`src/rtl/dcw_bringup_seq.sv`:
```
// dcw_bringup_seq
//   Bring-up sequencer for the data channel wrapper. Holds the channel in reset
//   for RST_CYCLES and then applies the captured initial width while waiting for
//   link lock. On lock it switches to the captured run width. Busy, done and
//   error status go to the BERT control logic.
//
//   Optional feature macro: DCW_SEQ_RETRY_EN
//     When it is defined, a lock timeout restarts the reset phase up to MAX_RETRY
//     times before the sequencer gives up in ERR.
//     When it is undefined, any timeout goes straight to ERR, and retry_cnt is tied to 0.
//
//   Every output is registered and decoded from the next state. A state's outputs
//   are therefore already valid on the clock edge that enters that state.
module dcw_bringup_seq #(
    parameter int RST_CYCLES   = 16,
    parameter int LOCK_TIMEOUT = 1024,
    parameter int CNT_W        = 16,
    parameter int MAX_RETRY    = 3
) (
    input  logic       clock,
    input  logic       reset_n,
    input  logic       start,
    input  logic       abort,
    input  logic       lock,
    input  logic [2:0] width_init,
    input  logic [2:0] width_run,
    output logic [2:0] ctrl_sig,
    output logic [2:0] val,
    output logic [2:0] val1,
    output logic       busy,
    output logic       done,
    output logic       error,
    output logic [1:0] retry_cnt
);

    typedef enum logic [2:0] {
        ST_IDLE,
        ST_RST,
        ST_WAIT_LOCK,
        ST_RUN,
        ST_ERR
    } state_t;

    // Wrapper command encodings
    localparam logic [2:0] CMD_NONE     = 3'd0;
    localparam logic [2:0] CMD_RST      = 3'd1;
    localparam logic [2:0] CMD_RUN_INIT = 3'd2;
    localparam logic [2:0] CMD_RUN_RUN  = 3'd3;

    localparam logic [CNT_W-1:0] RST_LAST  = CNT_W'(RST_CYCLES - 1);
    localparam logic [CNT_W-1:0] LOCK_LAST = CNT_W'(LOCK_TIMEOUT - 1);
    localparam logic [CNT_W-1:0] CNT_MAX   = {CNT_W{1'b1}};

    state_t           state_reg, state_next;
    logic [CNT_W-1:0] cnt_reg, cnt_next;
    logic [2:0]       val_next, val1_next;
    logic [2:0]       ctrl_next;
    logic             busy_next, done_next, error_next;
    logic             timeout;

`ifdef DCW_SEQ_RETRY_EN
    localparam logic [1:0] RETRY_LIMIT = 2'(MAX_RETRY);
    logic [1:0] retry_reg, retry_next;
`endif

    // A timeout is the last allowed WAIT_LOCK cycle still passing without lock
    assign timeout = (cnt_reg == LOCK_LAST);

    // Next-state logic, width capture and retry bookkeeping
    always_comb begin
        state_next = state_reg;
        val_next   = val;
        val1_next  = val1;
`ifdef DCW_SEQ_RETRY_EN
        retry_next = retry_reg;
`endif
        if (abort) begin
            state_next = ST_IDLE;
        end else begin
            unique case (state_reg)
                ST_IDLE, ST_ERR: begin
                    if (start) begin
                        val_next   = width_init;
                        val1_next  = width_run;
                        state_next = ST_RST;
`ifdef DCW_SEQ_RETRY_EN
                        retry_next = 2'd0;
`endif
                    end
                end
                ST_RST: begin
                    if (cnt_reg == RST_LAST) begin
                        state_next = ST_WAIT_LOCK;
                    end
                end
                ST_WAIT_LOCK: begin
                    // Lock wins over a timeout that lands on the same cycle
                    if (lock) begin
                        state_next = ST_RUN;
                    end else if (timeout) begin
`ifdef DCW_SEQ_RETRY_EN
                        if (retry_reg < RETRY_LIMIT) begin
                            state_next = ST_RST;
                            retry_next = retry_reg + 2'd1;
                        end else begin
                            state_next = ST_ERR;
                        end
`else
                        state_next = ST_ERR;
`endif
                    end
                end
                ST_RUN: begin
                    if (!lock) begin
                        state_next = ST_ERR;
                    end
                end
                default: state_next = ST_IDLE;
            endcase
        end
    end

    // Shared cycle counter: cleared on a state change or an abort, and it saturates at full scale
    always_comb begin
        cnt_next = cnt_reg;
        if (abort || (state_next != state_reg)) begin
            cnt_next = '0;
        end else if (cnt_reg != CNT_MAX) begin
            cnt_next = cnt_reg + CNT_W'(1);
        end
    end

    // Output decode from the next state, so the outputs register together with the state
    always_comb begin
        ctrl_next  = CMD_NONE;
        busy_next  = 1'b0;
        done_next  = 1'b0;
        error_next = 1'b0;
        unique case (state_next)
            ST_RST: begin
                ctrl_next = CMD_RST;
                busy_next = 1'b1;
            end
            ST_WAIT_LOCK: begin
                ctrl_next = CMD_RUN_INIT;
                busy_next = 1'b1;
            end
            ST_RUN: begin
                ctrl_next = CMD_RUN_RUN;
                done_next = 1'b1;
            end
            ST_ERR: begin
                ctrl_next  = CMD_RST;
                error_next = 1'b1;
            end
            default: ctrl_next = CMD_NONE;
        endcase
    end

    // State, counter and registered outputs
    always_ff @(posedge clock or negedge reset_n) begin
        if (!reset_n) begin
            state_reg <= ST_IDLE;
            cnt_reg   <= '0;
            val       <= 3'd0;
            val1      <= 3'd0;
            ctrl_sig  <= CMD_NONE;
            busy      <= 1'b0;
            done      <= 1'b0;
            error     <= 1'b0;
        end else begin
            state_reg <= state_next;
            cnt_reg   <= cnt_next;
            val       <= val_next;
            val1      <= val1_next;
            ctrl_sig  <= ctrl_next;
            busy      <= busy_next;
            done      <= done_next;
            error     <= error_next;
        end
    end

`ifdef DCW_SEQ_RETRY_EN
    // Retry counter: cleared on an accepted start and held in ERR for inspection
    always_ff @(posedge clock or negedge reset_n) begin
        if (!reset_n) begin
            retry_reg <= 2'd0;
        end else begin
            retry_reg <= retry_next;
        end
    end

    assign retry_cnt = retry_reg;
`else
    assign retry_cnt = 2'd0;
`endif

endmodule

```
`config.mk`:
```
export PLATFORM = asap7
export DESIGN_NAME = dcw_bringup_seq
export DESIGN_NICKNAME = d
export VERILOG_FILES = /design/src/rtl/dcw_bringup_seq.sv
export SDC_FILE = /design/constraint.sdc
export NUM_CORES = 1
export LEC_CHECK = 0
export ABC_CLOCK_PERIOD_IN_PS = 340
export BUFFER_PORTS_ARGS = -buffer_cell BUFx2_ASAP7_75t_R
export CAP_MARGIN = 5
export CORE_MARGIN = 1
export CORE_UTILIZATION = 34
export CORNER = TC
export DETAILED_ROUTE_END_ITERATION = 16
export PLACE_DENSITY = 0.53
export SLEW_MARGIN = 10
export SYNTH_ARGS = -nofsm -noshare
export SYNTH_HDL_FRONTEND = slang
export SYNTH_SLANG_ARGS = --single-unit
```
`constraint.sdc`:
```
# times in ps, capacitances in fF
create_clock -name clock -period 340 [get_ports clock]
set_input_delay 51 -clock clock [delete_from_list [all_inputs] [get_ports clock]]
set_output_delay 51 -clock clock [all_outputs]
set_load 5 [all_outputs]
```
## After elaboration in Yosys (flattened, before gate mapping)

Index checks and enable logic that the tools add are counted.
W data, S select, Z words.

| storage, ports and cells | value |
|---|---|
| register bits after elaboration | 31 |
| input port bits | 11 |
| logic and storage cells | 42 |

| operators by class | value |
|---|---|
| add/subtract/negate cells | 1 |
| equality and inequality tests | 12 |
| multiplexer cells | 13 |
| bitwise gates (word level) | 1 |
| reductions and logical operators | 7 |

Operators with widths:

| operator | number |
|---|---|
| $mux W16 | 2 |
| $mux W3 | 6 |
| $add A16 B1 Y16 const B | 1 |
| $eq A16 B10 Y1 const B | 1 |
| $eq A16 B4 Y1 const B | 1 |
| $ne A16 B16 Y1 const B | 1 |
| $eq A3 B2 Y1 const B | 4 |
| $pmux W3 S4 | 1 |
| $eq A3 B1 Y1 const B | 2 |
| $eq A3 B3 Y1 const B | 2 |
| $pmux W2 S3 | 1 |
| $reduce_or A2 Y1 | 3 |
| $logic_not A3 Y1 | 1 |
| $mux W1 | 3 |
| $ne A3 B3 Y1 | 1 |
| $reduce_and A3 Y1 | 1 |
| $reduce_bool A2 Y1 | 1 |
| $logic_or A1 B1 Y1 | 1 |
| $not A1 Y1 | 1 |

## Depth between registers and ports, before layout

Gate-level depths: netlist (run 1).

| depth | value |
|---|---|
| depth after elaboration | 8 |
| mapped depth | 7 |
| gate-level depth less buffers | 5 |

## Worst setup path after synthesis (run 1)

No wires, ideal clock.

| timing path | value |
|---|---|
| path kind | reg2reg |
| from | register cnt_reg[4] |
| to | register cnt_reg[4] |
| data arrival time | 295.9 ps |
| data required time | 317.7 ps |
| slack | 21.8 ps |
| cell stages (with the launch flop) | 7 |
| buffers on the path | 1 |
| cells stage by stage | DFFASRHQNx1 > OR4x1 > BUFx6f > OR4x2 > OR3x2 > NAND2x1 > AND4x2 |

| on the way | value |
|---|---|
| word-level cells in the longest chain between the ends | 8 |
| elaborated cells between the ends (all ways) | 14 |

Ends and longest elaborated chain:

| what | RTL line | RTL |
|---|---|---|
| from (decl) | 55 | `logic [CNT_W-1:0] cnt_reg, cnt_next;` |
| from (signal assigned) | 173 | `cnt_reg <= cnt_next;` |
| $eq A16 B10 Y1 | 67 | `assign timeout = (cnt_reg == LOCK_LAST);` |
| $mux W3 | 100 | `end else if (timeout) begin` |
| $mux W3 | 98 | `if (lock) begin` |
| $pmux W3 S4 | 80 | `unique case (state_reg)` |
| $mux W3 | 77 | `if (abort) begin` |
| $ne A3 B3 Y1 | 126 | `if (abort \|\| (state_next != state_reg)) begin` |
| $logic_or A1 B1 Y1 | 126 |  |
| $mux W16 or $reduce_bool A2 Y1 (tied branches) | - |  |

Several ways; a longest one is shown, not always the timed one. The select of a mux whose other input is x is not followed.
A chain may end at the register's enable or synchronous reset.

## Worst setup path in the final report (run 1)

| timing path | value |
|---|---|
| from | register cnt_reg[3] |
| to | register cnt_reg[4] |

Same word-level chain as after synthesis.

==> metrics.yaml, run 1 <==
largest_register_ffs: 16
criticalPathCategory: "reg2reg"
vias_per_cell: 5.75
rows: 30
wl_per_cell_um: 1.50
critPathMaxFanout: 16
tightest_slew_ps: 125
start_kind: "flip-flop"
place.gp.congestion: 0.519
drtAntennaViolNets: 0
drv_slew: 0
routed-via-count: 1656
worstReg2RegEnd: "cnt_reg[4]"
hp-start: "width_init[0]"
initial_utilization_pct: 35.4
setup_slack_ps: 10.0
holdPathEnd: "val[0]"
ys_types: 30
drt-pass1-iter-count: 3
synth-seq-area-share_pct: 44.5
numCtsBuffers: 3
postSynthAreaPerCell_um2: 0.138
r2r_cells: 6
clk_path_buf_depth: 2
synthArstFlopShare_pct: 100
ys_warn_count: 1
drive_gt1_share_pct: 28.5
routed_wirelength_um: 432
whs_ps: 12.3
r2r-start: "cnt_reg[3]"
ys.flop_type: "DFFASRHQNx1"
finalClockSkew_ps: 4.75
synth-seq-cells: 28
grt_usage_pct: 5.16
root_buffer: "BUFx2"
netlist.top_cell.by_area: "DFFASRHQNx1"
fin_util_pct: 42.8
drc: 0
ctsResizeCount: 0
final_cell_area_um2: 28.8
grt_pass1_vias: 1658
cts.sinks: 28
postCtsHoldBufs: 0
hold-path-cell-count: 2
crit_path_end_kind: "flip-flop"
finalSetupViolCount: 0
port_buffers: 21
power.density_nw_per_um2: 5180
period_minus_slack_ps: 330
synth_top_area_share_pct: 44.5
syn_to_final_growth_pct: 20.9
grt_first_pass_wirelength_um: 730
cts_tree: "built"
fmax_mhz: 3030
clk_pin_slew_ps: 44
netlist_area_um2: 23.9
maxCapViolCount: 0
num_antenna_cells: 0
clock_latency_ps: 50
p_leak_nw: 20.7
final.period_utilization_pct: 97.0
grt_max_degree: 29
outcome: "complete, no violations"
die_y_um: 10.4
critPathArrivalTime_ps: 363
die_area_um2: 108
slew_headroom_pct: 60.9
worst-r2r-setup-slack_ps: 10
finalSetupTns_ps: 0
ir_drop_v: 0.00130
required_ps: 373
htreeDepth: 1
hpwl_um: 333
chipWidth_um: 10.4
synth.area.top_cells: "DFFASRHQNx1 (44%), AO21x1 (5.5%), NOR2x1 (5.1%)"
coreArea_um2: 67.4
postCtsSetupBuffers: 0
placed_cell_area_um2: 28.6
pre_cts_slack_ps: 16.4
finalHoldViolations: 0
grt_overflow: 0
ios: 25
drt_iter0_drc: 21
nets: 241
syn_inst: 173
hold_path.class: "in2reg"
rsz0062_at_grt: "false"
## synth_stat cells (2+ instances only)
library cell and instances:
AND2x2 4, AND3x1 7, AND4x1 8, AND4x2 4
AND5x1 2, AO21x1 15, AOI221x1 2, BUFx2 7
BUFx3 3, DFFASRHQNx1 28, INVx1 22, NAND2x1 9
NOR2x1 14, NOR3x1 3, OA211x2 3, OA21x2 3
OAI21x1 6, OR2x2 6, OR3x1 11, OR4x1 3
OR4x2 2, XNOR2x2 2, XOR2x2 2
## critical path: stages, from the launching register on
cell	delay, ps
DFFASRHQNx1	77
OR4x1	32
BUFx3	30
NOR2x1	21
AO21x1	33
NAND2x1	62
AND4x2	56
## worst max path at each step
stage	endpoint	from	cells after the start
detailed placement	cnt_reg[7]	cnt_reg[7]	5
finish	cnt_reg[4]	cnt_reg[3]	6
global route	cnt_reg[4]	cnt_reg[3]	6
floorplan	cnt_reg[4]	cnt_reg[4]	6
global placement	cnt_reg[7]	cnt_reg[7]	5
CTS	cnt_reg[4]	cnt_reg[7]	5
## where the power goes
group / switching [mW] / internal, mW
clock network: 0.0269 / 0.00930
logic: 0.0258 / 0.0160
registers: 0.00372 / 0.0677
total: 0.0564 / 0.0930
## per-stage QoR
step	cells	total power, mW
detailed placement	285	0.116
global placement	285	0.116
global route	288	0.156
floorplan	202	0.105
finish	288	0.149
CTS	288	0.152
## per-layer routing
layer / vias up / track usage, % / wire (µm)
M6: 0 / 0 / 0
M3: 44 / 10.6 / 215
M2: 935 / 11.8 / 181
M4: 10 / 1.23 / 23
M7: - / 0 / 0
M5: 0 / 1.47 / 10
M1: 667 / - / -
## cells in the final DEF, fill, tap and decap left out, types with 2 or more instances in the layout
cell / n
NOR2x1: 14
AO21x1: 15
OR4x1: 3
NAND2x1: 9
OA211x2: 3
AND4x2: 4
OR4x2: 2
OR2x2: 6
XOR2x2: 2
OR3x1: 11
AOI221x1: 2
INVx1: 22
TIELOx1: 3
AND3x1: 7
AND5x1: 2
XNOR2x2: 2
DFFASRHQNx1: 28
BUFx3: 13
BUFx2: 24
TIEHIx1: 28
NOR3x1: 3
AND2x2: 4
OAI21x1: 6
OA21x2: 3
AND4x1: 8
## layout make-up
cell class | count | area (µm²)
sequential | 28 | 10.6
tie | 31 | 1.36
clock buffer | 3 | 0.219
inverter | 22 | 0.962
fill | 371 | 38.5
timing repair buffer | 34 | 2.67
multi-input combinational | 110 | 11.3
tap | 60 | 1.75
## cells by family (layout without fill, tap and decap cells)
group / after synthesis / count (layout) / share of synthesized area [%]
AOI/OAI and AO/OA: 31 / 31 / 14.3
xor gates and xnor gates: 4 / 4 / 2.69
buffers and inverters: 33 / 59 / 7.89
DFF: 28 / 28 / 44.5
other: 2 / 31 / 0.367
and+or+nand+nor: 75 / 75 / 30.3
Power figures use the tool's default switching activity.
==> run 2, diff against run 1 <==
ABC_CLOCK_PERIOD_IN_PS = 318   (was 340)
GPL_TIMING_DRIVEN = 0   (was unset)
clock period = 318 ps   (was 340 ps; I/O delays follow)
==> metrics.yaml, run 2 (synthesized netlist as in run 1, its figures left out) <==
grt_max_degree: 29  # unchanged
drc: 0  # unchanged
vias_per_cell: 5.88  # +2.2%
combinationalPowerShare_pct: 28.0  # about the same
cts_tree: "built"
power.total_mw: 0.167  # +12%
mostFrequentLayoutCells: "BUFx2 (29), DFFASRHQNx1 (28), TIEHIx1 (28)"
clk_path_buf_depth: 2  # unchanged
finalSetupTns_ps: 0  # unchanged
largest_register_ffs: 16  # unchanged
p_leak_nw: 23.5  # +14%
start_kind: "flip-flop"
routed-via-count: 1781  # +7.5%
syn_to_final_growth_pct: 26.5
die_area_um2: 108  # unchanged
finalHoldViolations: 0  # unchanged
grt_pass1_vias: 1620  # -2.3%
period_minus_slack_ps: 311  # -19.4 ps
clk_pin_slew_ps: 49  # +5 ps
max_stage_delay_ps: 81  # +4 ps
wl_per_cell_um: 1.51  # +0.55%
cts.sinks: 28  # unchanged
place.gp.congestion: 0.522  # +0.46%
slew_headroom_pct: 62.1  # +1.2 points
cpMaxStageDelayCell: "DFFASRHQNx1"
grt_first_pass_wirelength_um: 755  # +3.4%
root_buffer: "BUFx2"
rows: 30  # unchanged
power.density_nw_per_um2: 5540  # +7.0%
drv_slew: 0  # unchanged
drive_gt1_share_pct: 32.9  # +4.4 points
use_m2_pct: 13.5  # +1.7 points
port_buffers: 20  # -4.8%
sw_frac_of_total_pct: 38.9  # +1.2 points
crit_path_end_kind: "flip-flop"
finalSetupViolCount: 0  # unchanged
path_cells: "OR4x1 -> BUFx6f -> OR4x2 -> OR3x2 -> NAND2x1 -> AND4x2"
hpwl_um: 326  # -2.0%
hold_path.class: "in2async"
grt_usage_pct: 5.28  # +0.12 points
drt_iter0_drc: 55  # +160%
grtUsagem3_pct: 9.85  # -0.71 points
clkPwrFrac_pct: 26.4  # +2.2 points
drt-pass1-iter-count: 4  # +1
htreeDepth: 1  # unchanged
drtAntennaViolNets: 0  # unchanged
required_ps: 359  # -14 ps
die_y_um: 10.4  # unchanged
busiest_layer: "M2"
p_int_mw: 0.102  # +9.9%
fill_cells: 390  # +5.1%
grt_overflow: 0  # unchanged
placed_cell_area_um2: 28.3  # -1.0%
whs_ps: 4.55  # -7.72 ps
switchingPower_mw: 0.0651  # +15%
routed_wirelength_um: 457  # +5.8%
ios: 25  # unchanged
m4_usage_pct: 1.04  # -0.19 points
fmax_mhz: 3220  # +6.3%
postCtsHoldBufs: 0  # unchanged
final.period_utilization_pct: 97.7  # +0.61 points
critPathMaxFanout: 6  # -10
rsz0062_at_grt: "false"
coreArea_um2: 67.4  # unchanged
nets: 255  # +5.8%
maxCapViolCount: 0  # unchanged
final_common_cell: "BUFx2"
tightest_slew_ps: 121  # -3.93 ps
chipWidth_um: 10.4  # unchanged
power_frac_seq_pct: 45.5  # -2.3 points
num_antenna_cells: 0  # unchanged
finalClockSkew_ps: 5.74  # +0.987 ps
criticalPathCategory: "reg2reg"
critPathArrivalTime_ps: 352  # -11 ps
final_cell_area_um2: 30.2  # +4.7%
outcome: "complete, no violations"
ir_drop_v: 0.00144  # +11%
clock_latency_ps: 54  # +3 ps
numCtsBuffers: 3  # unchanged
initial_utilization_pct: 35.4  # unchanged
-- run 2: cell types whose count changed in the layout (fill, tap and decap cells not counted), sizes merged --
| cell | delta |
|---|---|
| BUF | +14 |
| INV | +1 |
-- run 2: metrics by stage --
step,utilization (%),std cells,setup slack [ps]
6_report,44.8,303,7.46
5_1_grt,44.8,303,1.15
4_1_cts,43.8,296,0.155
3_5_place_dp,42.1,282,-13.6
3_3_place_gp,42.1,282,-13.2
2_1_floorplan,-,202,0.251
-- run 2: area by class of cell --
class	instances	area (µm²)	share of cell area (%)
Buffer	11	0.991	3.29
Clock buffer	3	0.219	0.725
Clock inverter	1	0.0729	0.242
Inverter	22	0.962	3.19
Multi-Input combinational cell	110	11.3	37.3
Sequential cell	28	10.6	35.2
Tap cell	60	1.75	5.80
Tie cell	31	1.36	4.49
Timing Repair Buffer	37	2.95	9.76
-- run 2: power by group through the flow --
stage               combinational (mW)  sequential (mW)  clock, mW
finish                          0.0469           0.0762     0.0442
global route                    0.0492           0.0768     0.0484
CTS                             0.0467           0.0763     0.0452
detailed placement              0.0451           0.0794          0
global placement                0.0451           0.0793          0
floorplan                       0.0335           0.0789          0
-- run 2: critical path: cells and delay by family (launching register included) --
kind,cells,cell delay (ps)
and+or+nand+nor,5,193
DFF,1,81
buffers and inverters,1,23
-- run 2: repair_timing --
action,4_1_cts,5_1_grt
setup buffers,10,7
pin swaps,4,7
resized for setup,1,2
setup endpoints to repair,12,12
-- run 2: routing by layer --
metal  wire (µm)  vias up
M5             9        0
M4            25       10
M2           211      995
M1             -      696
M6             0        0
M3           211       80
M7             0        -
-- run 2: worst paths after layout --
check / from / endpoint / slack [ps] / depth (start not counted)
worst min register to register: val1[0] / val1[0] / 69 / 2
worst min-delay path: reset_n / busy / 5 / 1
worst max-delay path: cnt_reg[5] / cnt_reg[4] / 7 / 6
min in group clock: width_run[2] / val1[2] / 5 / 2
max in group asynchronous: reset_n / cnt_reg[8] / 285 / 1
worst max register to register: cnt_reg[5] / cnt_reg[4] / 7 / 6
==> run 3, diff against run 2 <==
MAX_ROUTING_LAYER = M5   (was unset)
==> metrics.yaml, run 3 (synthesized netlist as in run 1, its figures left out) <==
power.total_mw: 0.168  # +0.17%
cpLargestDelayFamily: "simple AND/OR/NAND/NOR gates"
drive_gt1_share_pct: 32.6  # -0.28 points
required_ps: 360  # about the same
ir_drop_v: 0.00144  # +0.54%
grt_pass1_vias: 1614  # -0.37%
htreeDepth: 1  # unchanged
drt_iter0_drc: 68  # +24%
finalSetupTns_ps: 0  # unchanged
num_antenna_cells: 0  # unchanged
final_common_cell: "BUFx2"
stdcell_count: 302  # -0.33%
chipWidth_um: 10.4  # unchanged
power.density_nw_per_um2: 5570  # +0.46%
port_buffers: 20  # unchanged
nets: 254  # -0.39%
sw_frac_of_total_pct: 39.0  # +0.10 points
slew_headroom_pct: 62.1  # about the same
grt_max_degree: 29  # unchanged
hpwl_um: 326  # unchanged
place.gp.congestion: 0.560  # +7.3%
placed_cell_area_um2: 28.3  # unchanged
syn_to_final_growth_pct: 26.2
crit_start: "cnt_reg[5]"
coreArea_um2: 67.4  # unchanged
critPathMaxFanout: 6  # unchanged
wl_per_cell_um: 1.52  # +0.77%
rows: 30  # unchanged
cts.sinks: 28  # unchanged
die_y_um: 10.4  # unchanged
drv_slew: 0  # unchanged
combinationalPowerShare_pct: 27.9  # about the same
cpMaxStageDelayCell: "DFFASRHQNx1"
finalHoldViolations: 0  # unchanged
setup_slack_ps: 7.22  # -0.244 ps
finalSetupViolCount: 0  # unchanged
path_cells: "OR4x1 -> BUFx6f -> OR4x2 -> OR3x2 -> NAND2x1 -> AND4x2"
crit_path_end_kind: "flip-flop"
dp.cells: 282  # unchanged
grt_usage_pct: 6.88  # +1.6 points
final.period_utilization_pct: 97.7  # about the same
numCtsBuffers: 3  # unchanged
maxCapViolCount: 0  # unchanged
routed-via-count: 1775  # -0.34%
clkPwrFrac_pct: 26.6  # +0.2 points
criticalPathCategory: "reg2reg"
period_minus_slack_ps: 311  # +0.244 ps
tightest_slew_ps: 121  # +0.103 ps
drc: 0  # unchanged
critPathArrivalTime_ps: 352  # about the same
postCtsHoldBufs: 0  # unchanged
outcome: "complete, no violations"
clk_pin_slew_ps: 50  # about the same
start_kind: "flip-flop"
switchingPower_mw: 0.0654  # +0.43%
vias_per_cell: 5.88  # about the same
ios: 25  # unchanged
die_area_um2: 108  # unchanged
final_cell_area_um2: 30.1  # -0.29%
whs_ps: 4.61  # +0.0532 ps
grt_first_pass_wirelength_um: 758  # +0.40%
pre_cts_slack_ps: -13.6  # -0.0445 ps
clock_latency_ps: 54  # about the same
hold_path.class: "in2async"
path_buf_inv: 1  # unchanged
clk_path_buf_depth: 2  # unchanged
power_frac_seq_pct: 45.4  # about the same
p_int_mw: 0.102  # about the same
largest_register_ffs: 16  # unchanged
grt_overflow: 0  # unchanged
p_leak_nw: 23.3  # -0.89%
r2r-start: "cnt_reg[5]"
drt-pass1-iter-count: 2  # -2
cts_tree: "built"
routed_wirelength_um: 459  # +0.44%
fin_util_pct: 44.7  # -0.13 points
rsz0062_at_grt: "false"
max_stage_delay_ps: 81  # about the same
fmax_mhz: 3220  # about the same
finalClockSkew_ps: 5.77  # +0.0274 ps
root_buffer: "BUFx2"
mostFrequentLayoutCells: "BUFx2 (29), DFFASRHQNx1 (28), TIEHIx1 (28)"
drtAntennaViolNets: 0  # unchanged
initial_utilization_pct: 35.4  # unchanged
## run 3: final timing paths
kind	end	slack [ps]	depth (start not counted)
max in group asynchronous	cnt_reg[8]	284	1
max	cnt_reg[4]	7	6
min in group clock	val1[2]	5	2
min reg2reg	val1[0]	69	2
max reg2reg	cnt_reg[4]	7	6
min	busy	5	1
## run 3: metal layers
layer | vias to the layer above | GRT usage, % | routed length [µm]
M5 | 0 | 1.32 | 7
M4 | 12 | 1.08 | 27
M3 | 100 | 9.91 | 215
M2 | 969 | 13.5 | 209
M1 | 694 | - | -
M6 | 0 | - | 0
M7 | - | - | 0
## run 3: layout make-up
cell class / count / area, µm²
Clock buffer: 3 / 0.219
Tap cell: 60 / 1.75
Sequential cell: 28 / 10.6
Multi-Input combinational cell: 110 / 11.3
Fill cell: 391 / 37.3
Inverter: 22 / 0.962
Buffer: 11 / 0.991
Tie cell: 31 / 1.36
Timing Repair Buffer: 36 / 2.86
Clock inverter: 1 / 0.0729
## run 3: power by group through the flow
| stage | Combinational [mW] | Clock, mW | Sequential, mW |
|---|---|---|---|
| floorplan | 0.0335 | 0 | 0.0789 |
| global placement | 0.0451 | 0 | 0.0793 |
| detailed placement | 0.0451 | 0 | 0.0794 |
| CTS | 0.0467 | 0.0452 | 0.0763 |
| global route | 0.0492 | 0.0484 | 0.0768 |
| finish | 0.0468 | 0.0446 | 0.0762 |
## run 3: repair_timing
| item | CTS | global route |
|---|---|---|
| endpoints found under the setup margin | 12 | 12 |
| resized for setup | 1 | 2 |
| setup buffers | 10 | 6 |
| pin swaps | 4 | 7 |
